`config.mk`:
```
export PLATFORM = asap7
export DESIGN_NAME = regfile_write_arbiter
export DESIGN_NICKNAME = d
export VERILOG_FILES = /design/src/rtl/regfile_write_arbiter.sv
export SDC_FILE = /design/constraint.sdc
export NUM_CORES = 1
export LEC_CHECK = 0
export BUFFER_PORTS_ARGS = -buffer_cell BUFx2_ASAP7_75t_R
export CORE_MARGIN = 2
export CORE_UTILIZATION = 25
export CORNER = TC
export CTS_CLUSTER_DIAMETER = 50
export DETAILED_ROUTE_END_ITERATION = 6
export PLACE_DENSITY_LB_ADDON = 0.3
export SYNTH_ARGS = -nofsm -noshare
export SYNTH_HDL_FRONTEND = slang
export SYNTH_SLANG_ARGS = --single-unit
```
`constraint.sdc`:
```
# times in ps, capacitances in fF
create_clock -name clk -period 270 [get_ports clk]
set_input_delay 27 -clock clk [delete_from_list [all_inputs] [get_ports clk]]
set_output_delay 27 -clock clk [all_outputs]
set_load 2 [all_outputs]
```
`src/rtl/regfile_write_arbiter.sv`:
```
// regfile_write_arbiter: round-robin arbiter for the register-file write port with registered outputs
module regfile_write_arbiter #(
  parameter int NUM_REQ    = 3,
  parameter int DATA_WIDTH = 32,
  parameter int ADDR_WIDTH = 5,
  parameter bit DROP_ZERO  = 1'b1,
  localparam int IW        = NUM_REQ > 1 ? $clog2(NUM_REQ) : 1
) (
  input  logic                            clk,
  input  logic                            reset,
  input  logic [NUM_REQ-1:0]              req,
  input  logic [NUM_REQ*ADDR_WIDTH-1:0]   req_addr,
  input  logic [NUM_REQ*DATA_WIDTH-1:0]   req_data,
  output logic [NUM_REQ-1:0]              ack,
  output logic                            write_enable,
  output logic [ADDR_WIDTH-1:0]           write_addr,
  output logic [DATA_WIDTH-1:0]           write_data,
  output logic [IW-1:0]                   grant_idx,
  output logic                            busy
);
  logic [NUM_REQ-1:0]    ack_q, ack_d, elig;
  logic                  we_q, we_d, found;
  logic [ADDR_WIDTH-1:0] addr_q, addr_d, w_addr;
  logic [DATA_WIDTH-1:0] data_q, data_d, w_data;
  logic [IW-1:0]         gidx_q, gidx_d, rr_q, rr_d, win;
  logic [IW:0]           sum;
  // the requester acked this cycle is masked so a held req is not granted twice
  assign elig = req & ~ack_q;
  assign busy = |req;
  // descending scan from rr_ptr: the last hit is the nearest eligible index at or after rr_ptr
  always_comb begin
    found = 1'b0;
    win   = '0;
    sum   = '0;
    for (int k = NUM_REQ - 1; k >= 0; k--) begin
      sum = {1'b0, rr_q} + (IW+1)'(k);
      sum = sum >= (IW+1)'(NUM_REQ) ? sum - (IW+1)'(NUM_REQ) : sum;
      if (elig[sum[IW-1:0]]) begin
        found = 1'b1;
        win   = sum[IW-1:0];
      end
    end
  end
  // pick the winner's address and data out of the packed request buses
  always_comb begin
    w_addr = '0;
    w_data = '0;
    for (int i = 0; i < NUM_REQ; i++) begin
      if (win == IW'(i)) begin
        w_addr = req_addr[i*ADDR_WIDTH +: ADDR_WIDTH];
        w_data = req_data[i*DATA_WIDTH +: DATA_WIDTH];
      end
    end
  end
  // next-state: pulse ack, strobe the bank unless the write targets a dropped address 0
  always_comb begin
    ack_d  = found ? NUM_REQ'(1) << win : '0;
    we_d   = found && !(DROP_ZERO && w_addr == '0);
    addr_d = found ? w_addr : addr_q;
    data_d = found ? w_data : data_q;
    gidx_d = found ? win : gidx_q;
    rr_d   = found ? (win == IW'(NUM_REQ - 1) ? '0 : win + 1'b1) : rr_q;
  end
  // output and pointer registers; reset abandons any in-flight grant
  always_ff @(posedge clk) begin
    if (reset) begin
      ack_q  <= '0;
      we_q   <= 1'b0;
      addr_q <= '0;
      data_q <= '0;
      gidx_q <= '0;
      rr_q   <= '0;
    end else begin
      ack_q  <= ack_d;
      we_q   <= we_d;
      addr_q <= addr_d;
      data_q <= data_d;
      gidx_q <= gidx_d;
      rr_q   <= rr_d;
    end
  end
  assign ack          = ack_q;
  assign write_enable = we_q;
  assign write_addr   = addr_q;
  assign write_data   = data_q;
  assign grant_idx    = gidx_q;
endmodule

```
* After elaboration in Yosys (flattened, before gate mapping)
Cells that the tools add are included.
Cells by class: add/sub/neg operators 6, order comparisons 6, equal/unequal tests 2, shifts and indexed selects 1, multiplexer cells 22, bitwise operators 3, reduce and logical (&&, ||, !) cells 6
Operators with widths (number):
- $mux 32 | 3
- $mux 5 | 3
- $mux 2 | 7
- $lt 2x3->1 const B | 3
- $bmux 1 s2 | 3
- $ge 3x2->1 const B | 2
- $mux 1 | 6
- $sub 2x2->2 const B | 3
- $logic_not 5->1 | 1
- $add 2x1->3 const B | 1
- $add 2x2->3 const B | 1
- $and 3x3->3 | 1
- $not 3->3 | 1
- $reduce_or 3->1 | 1
- $shl 1x2->3 const A | 1
- $add 2x1->2 const B | 1
- $eq 2x1->1 const B | 1
- $eq 2x2->1 const B | 1
- $ge 2x2->1 const B | 1
- $logic_not 2->1 | 1
- $reduce_or 2->1 | 1
- $logic_and 1x1->1 | 1
- $logic_not 1->1 | 1
- $not 1->1 | 1
Storage, ports and cells: flip-flop bits (word level) 45, output and inout bits 44

* Logic depth before layout (Yosys ltp)
Gate-level depths: netlist of run 1.
word-level depth 15, mapped depth 8

* Worst setup path before layout of run 1
No wires, ideal clock.
kind flip-flop to flip-flop, start register ack_q[2] (netlist: ack[2]), end register data_q[0] (netlist: write_data[0]), setup time 20.1 ps, arrival time 243.2 ps, data required time 249.9 ps, path slack 6.8 ps, cell stages (with the launch flop) 8, buffers on the path 2, period minus slack after synthesis 263.2 ps, cells stage by stage DFFHQNx1 NAND2x2 OA31x2 BUFx3 BUFx2 AND3x1 AO21x1 AO222x2
On the way: longest elaborated chain between the ends 11, elaborated cells between the ends (all ways) 20, those cells by class 2 x eq/ne; 15 x mux; 2 x bitwise; 1 x reduce/logical
Ends and longest elaborated chain:
- start: declaration | line 21 | logic [NUM_REQ-1:0] ack_q, ack_d, elig;
- start signal: assignment | line 74 | ack_q <= ack_d;
- $not 3->3 * | line 28 | assign elig = req & ~ack_q;
- $and 3x3->3 * | line 28
- $bmux 1 s2 | line 38 | if (elig[sum[IW-1:0]]) begin
- $mux 1 (not written as such) | line 38
- $mux 2 (3 in series) | line 38
- $logic_not 2->1 | line 49 | if (win == IW'(i)) begin
- $mux 32 (3 in series) | line 49
- end signal: assignment | line 77 | data_q <= data_d;
- end: declaration | line 24 | logic [DATA_WIDTH-1:0] data_q, data_d, w_data;
Mark *: on every way between the ends. The rest lies on a longest branch, timed or not. The select of a mux whose other input is x is not followed. A chain may end at the register's enable or synchronous reset.

==> out/summary.txt, run 1 <==
outcome -> finished, final reports clean
Tightest Pin Transition -> 63.1 ps
num ports -> 160
area delta synth->final -> 49.1%
Req. time, crit path -> 320 ps
WL/cell -> 2.35 um
endpoint type of the worst setup path -> register
total CTS buffers -> 5
Most used DFF post-synth -> DFFHQNx1
power density over cell area -> 11,500 nW/um2
area share of fa/ha/maj cells after synthesis -> 0
post-synthesis xor/xnor area fraction -> 0
final net count -> 596
main area contributors after synthesis -> DFFHQNx1 35%, AND3x1 7.0%, AND2x2 6.5%
post-DP HPWL -> 1080 um
main combinational cell family by area after synthesis -> compound AO/OA/AOI/OAI gates
Multi-input gate area -> 19.8 um2
Yosys cell types -> 28
Final Non-Filler Cells -> 566
Compound-Gate Fraction of Synth Area -> 0.292
Final Instance Area -> 54.0 um2
Core Box Area -> 139 um2
top-area cell type share of the netlist area -> 0.354
Seq/Total Area, Yosys -> 0.354
Routed WL -> 1330 um
Sink Count -> 44
Final ANT Viol Nets -> 0
syn avg cell area -> 0.125 um2
GR Layer Usage M2 -> 0.123
DR iter-0 viols -> 74
Comb pwr share -> 0.426
Syn Inst Count -> 290
Simple-Gate Fraction of Synth Area -> 0.246
CTS Buffer Depth -> 2
number of I/O port buffers -> 159
# diodes -> 0
synth warn -> 1
Hold Crit Class -> input pin to register
RSZ-0062 raised after global routing -> true
placed cell areas -> 51.1 um2
Placed Cells -> 538
first-pass GRT wire length -> 1950 um
gp weighted congestion -> 0.561
H-Tree Level Count -> 2
Period Utilization, post-route -> 0.992
DRT Pass-1 Iters -> 3
VDD IR max -> 3.51 mV
Crit path arrival time -> 318 ps
ys async rst share -> 0
Setup CP Type -> register to register
crit start category -> register
worst clock skew -> 3.53 ps
chip height -> 16.0 um
FF+latch area -> 12.8 um2
global router's overall resource usage -> 0.0608
leakage -> 0.0465 uW
max-slew violations -> 0
power share of the clock group -> 0.185
fin crit period -> 268 ps
Worst slew margin -> 0.803
number of fill cells -> 721
crit path max fanout -> 4
Vias/cell -> 6.26
grt peak-use layer -> M2
TritonCTS clock tree -> done
grt total ovfl -> 0
via count of the first global-routing pass -> 3,510
Die Span X -> 16.0 um
Commonest cells post-synth -> 44 x DFFHQNx1, 44 x INVx1, 29 x AND3x1
Starting Density -> 0.261
internal power -> 429 uW
Switching Share -> 0.307
Core Rows -> 43
clock-pin transition on the worst setup and hold timing paths -> 26 ps
Post-Syn Area -> 36.2 um2
largest net degree at the start of global routing -> 21
M3 Use GR -> 0.104
Reg power frac -> 0.389
Tot Pwr -> 620 uW
Yosys top cell by area -> DFFHQNx1
syn_nets -> 406
Vias -> 3,543
later-pin clock latency in the skew report -> 58 ps
final hold vios -> 0
fraction of layout cells with a size suffix above 1 -> 0.608
die area -> 257 um2
final setup fails -> 0
synthesis-stage register bit count -> 44
max_cap viols -> 0
DRC -> 0
Max Clock Freq -> 3.73 GHz
Sw Pwr -> 190 uW
Root Buffer -> BUFx4
M4 Use GR -> 0.0400
layout make-up:
class,count,area share
Timing Repair Buffer,205,0.297
Multi-Input combinational cell,179,0.368
Sequential cell,44,0.238
Tap cell,86,0.0465
Clock buffer,7,0.0146
Inverter,45,0.0367
power groups by stage:
stage	Combinational [uW]	Sequential [uW]	Clock [uW]
after floorplan	165	249	0
after global placement	252	249	0
after detailed placement	254	249	0
after CTS	259	241	119
after global routing	279	242	124
final	264	241	115
cells by family after synthesis:
family                 after synthesis
AOI/OAI and AO/OA                   78
and+or+nand+nor                    100
buffers and inverters               68
DFF                                 44
cells in the final DEF, fill, tap and decap left out, drive strengths merged:
cell / count
AND2: 27
AND3: 30
AND4: 1
AO21: 21
AO211: 5
AO221: 2
AO222: 12
AO32: 20
AOI21: 1
AOI211: 4
BUF: 212
DFFHQN: 44
INV: 45
NAND2: 6
NOR2: 3
OA21: 3
OA211: 3
OA22: 3
OA221: 2
OA31: 2
OR2: 15
OR3: 19
registers in the layout (all words and copies together), names as in the netlist:
register / count
rr_q: 1
write_data: 32
grant_idx: 2
write_addr: 5
write_enable: 1
ack: 3
through the flow:
stage	setup TNS (ps)	hold WS (ps)	worst slack, ps	utilization
after floorplan	0	22.7	6.77	-
after global placement	0	51.0	1.90	0.369
after detailed placement	0	51.8	0.851	0.369
after CTS	0	1.49	0.207	0.383
after global routing	-22.3	3.06	-3.88	0.389
final	0	4.22	2.21	0.389
routing by layer:
layer  up-vias  wire, um
M1        1411         -
M2        1763       506
M3         286       535
M4          83       168
M5           0       120
M6           0         0
M7           -         0
worst max-delay path: stages, from the launching register on:
cell      delay, ps
DFFHQNx1         67
BUFx3            28
OA31x2           33
NAND2x1          32
BUFx3            26
OA221x2          23
AO211x2          23
OA31x2           25
path summary, 6_finish.rpt:
kind                         startpoint                    endpoint  cells after the start  slack, ps
max           grant_idx[0]$_SDFFE_PP0P_     write_enable$_SDFF_PP0_                      7          2
min                               reset  write_addr[3]$_SDFFE_PP0P_                      3          4
min reg2reg  write_addr[0]$_SDFFE_PP0P_  write_addr[0]$_SDFFE_PP0P_                      1         59
max reg2reg   grant_idx[0]$_SDFFE_PP0P_     write_enable$_SDFF_PP0_                      7          2
repair_timing:
item                                    CTS  global route
resized for setup                         1            11
hold buffers                             15             0
gates cloned                              0             2
pin swaps                                 1             1
setup buffers                             1             3
endpoints found under the hold margin    15             0
endpoints found under the setup margin    7            34
Power figures use the tool's default switching activity.
==> run 2: changes to the inputs <==
Settings changed: BUFFER_PORTS_ARGS -buffer_cell BUFx2_ASAP7_75t_R to unset, DONT_BUFFER_PORTS set to 1, SLEW_MARGIN set to 10.
Clock period 270 ps to 220 ps, I/O delays scaled along.
==> run 2 against run 1 <==
Effect of this change:
- the flow now finishes with violations (setup timing)
- register-to-register slack got worse by 49 ps
- worst setup slack got worse by 49 ps
- global-route usage increased by 0.26 points
- sequential share of layout area increased by 2.5 points
- final area decreased by 9.5%
- sequential power increased by 22%
- flip-flop and latch count unchanged
- routed wire length increased by 4.1%
- first-iteration DRC count decreased by 5.4%
- critical path depth increased by 1
- clock skew decreased by 0.056 ps
- largest power group is now registers
==> out/summary.txt, run 2 (synthesized netlist as in run 1, its figures left out) <==
outcome -> complete, but fails checks
failing checks -> setup timing
final hold vios -> 0 (unchanged)
Period Utilization, post-route -> 1.21 (+0.220)
via count of the first global-routing pass -> 3,192 (-9.1%)
largest net degree at the start of global routing -> 21 (unchanged)
crit path from -> rr_q[0]$_SDFFE_PP0P_
Vias/cell -> 6.86 (+9.6%)
crit path setup slack, layout -> -46.7 ps (-48.9 ps)
crit path buf inv count -> 4 (+2)
max-slew violations -> 0 (unchanged)
max FFs per register -> 32 (unchanged)
endpoint type of the worst setup path -> register
Core Box Area -> 139 um2 (unchanged)
grt total ovfl -> 0 (unchanged)
DRT Pass-1 Iters -> 4 (+1)
Root Buffer -> BUFx4
number of fill cells -> 662 (-8.2%)
DR iter-0 viols -> 70 (-5.4%)
Crit path arrival time -> 322 ps (+4 ps)
chip height -> 16.0 um (unchanged)
Tightest Pin Transition -> 77.4 ps (+14.2 ps)
later-pin clock latency in the skew report -> 59 ps (about the same)
post-DP HPWL -> 1040 um (-3.9%)
path depth of the worst reg2reg path -> 8 (+1)
Tot Pwr -> 728 uW (+17%)
Final ANT Viol Nets -> 0 (unchanged)
final net count -> 514 (-14%)
Slowest cell on crit path -> DFFHQNx1
placed cell areas -> 40.1 um2 (-22%)
Vias -> 3,328 (-6.1%)
R2R Path End -> write_data[11]$_SDFFE_PP0P_
num ports -> 160 (unchanged)
CTS Buffer Depth -> 2 (unchanged)
die area -> 257 um2 (unchanged)
hold_sp -> req_data[30]
Starting Density -> 0.261 (unchanged)
FF+latch area -> 12.8 um2 (unchanged)
Req. time, crit path -> 275 ps (-45 ps)
Critical R2R Launch -> rr_q[0]$_SDFFE_PP0P_
Core Rows -> 43 (unchanged)
fin crit period -> 267 ps (-1.09 ps)
DRC -> 0 (unchanged)
worst clock skew -> 3.47 ps (-0.0565 ps)
critical path's top delay family -> compound AO/OA/AOI/OAI gates
hold depth -> 2 (-1)
Final Instance Area -> 48.8 um2 (-9.5%)
max_cap viols -> 0 (unchanged)
Die Span X -> 16.0 um (unchanged)
Hold Crit Class -> input pin to register
gp weighted congestion -> 0.561 (about the same)
reg2reg setup slack -> -47 ps (-49 ps)
Hold EP -> write_data[30]$_SDFFE_PP0P_
number of I/O port buffers -> 0 (-100%)
crit start category -> register
first-pass GRT wire length -> 1990 um (+2.4%)
Setup CP Type -> register to register
final setup fails -> 44 (+44)
Routed WL -> 1380 um (+4.1%)
WL/cell -> 2.85 um (+21%)
VDD IR max -> 3.42 mV (-2.6%)
RSZ-0062 raised after global routing -> true
Largest stage delay, worst path -> 57 ps (-10 ps)
# diodes -> 0 (unchanged)
fraction of layout cells with a size suffix above 1 -> 0.536 (-0.0720)
Worst slew margin -> 0.758 (-0.0445)
Sink Count -> 44 (unchanged)
global router's overall resource usage -> 0.0633 (+0.00257)
Multi-input gate area -> 20.0 um2 (+0.73%)
area delta synth->final -> 34.8%
crit path cell chain -> INVx1 > BUFx3 > OA31x2 > NAND2x2 > BUFx6f > BUFx3 > AO21x1 > AO222x2
TritonCTS clock tree -> done
H-Tree Level Count -> 2 (unchanged)
most frequent cells in the layout -> 83 x BUFx2, 44 x INVx1, 44 x DFFHQNx1, 28 x AND3x1, 25 x AND2x2
commonest non-fill, non-tap cell in the layout -> BUFx2
leakage -> 0.0422 uW (-9.3%)
power density over cell area -> 14,900 nW/um2 (+30%)
most frequent CP cell -> BUFx3
TNS Setup -> -1705 ps (-1705 ps)
clock-pin transition on the worst setup and hold timing paths -> 27 ps (about the same)
crit path max fanout -> 12 (+8)
total CTS buffers -> 5 (unchanged)
Max Clock Freq -> 3.75 GHz (+0.41%)
[run 2: changes by cell type in the layout (fill, tap and decap cells not counted), sizes merged]
cell   change
INV        +1
BUF       -82
AND3       +1
NAND2      -1
[run 2: worst max path at each step]
stage	to	slack, ps	depth (start not counted)
after global routing	write_data[6]$_SDFFE_PP0P_	-55	7
after floorplan	write_enable$_SDFF_PP0_	-37	7
after global placement	write_data[30]$_SDFFE_PP0P_	-50	7
after CTS	write_addr[4]$_SDFFE_PP0P_	-49	7
final	write_data[11]$_SDFFE_PP0P_	-47	8
after detailed placement	write_data[30]$_SDFFE_PP0P_	-54	7
[run 2: repair_timing]
| item | 4_1_cts | 5_1_grt |
|---|---|---|
| pin swaps | 8 | 7 |
| gates resized for setup | 25 | 4 |
| gates cloned | 2 | 0 |
| hold endpoints to repair | 40 | 1 |
| endpoints found under the setup margin | 44 | 45 |
| setup buffers | 4 | 3 |
| hold buffers | 82 | 1 |
[run 2: per-stage QoR]
stage | utilization | hold slack (ps) | worst slack [ps] | instances
after global routing | 0.352 | 0.610 | -55.1 | 485
final | 0.352 | 2.10 | -46.7 | 485
after detailed placement | 0.289 | 19.8 | -53.7 | 387
after CTS | 0.350 | 0.795 | -48.5 | 483
after global placement | 0.289 | 20.2 | -50.2 | 387
after floorplan | - | 17.7 | -37.5 | 290
[run 2: layer usage]
metal	GRT usage	wire length [um]
M6	0	0
M2	0.118	459
M5	0.0388	145
M3	0.114	573
M4	0.0440	205
M7	0	0
[run 2: area by class of cell]
type,count,area share
multi-input cells,179,0.409
flip-flops and latches,44,0.263
clock buffers,7,0.0152
repair buffers,123,0.219
inverters,45,0.0406
clock inverters,1,0.00149
well taps,86,0.0514
[run 2: where the power goes]
part	switching [uW]	internal (uW)	total [uW]
combinational	140	152	292
sequential	10.4	285	295
clock	80.8	59.7	141
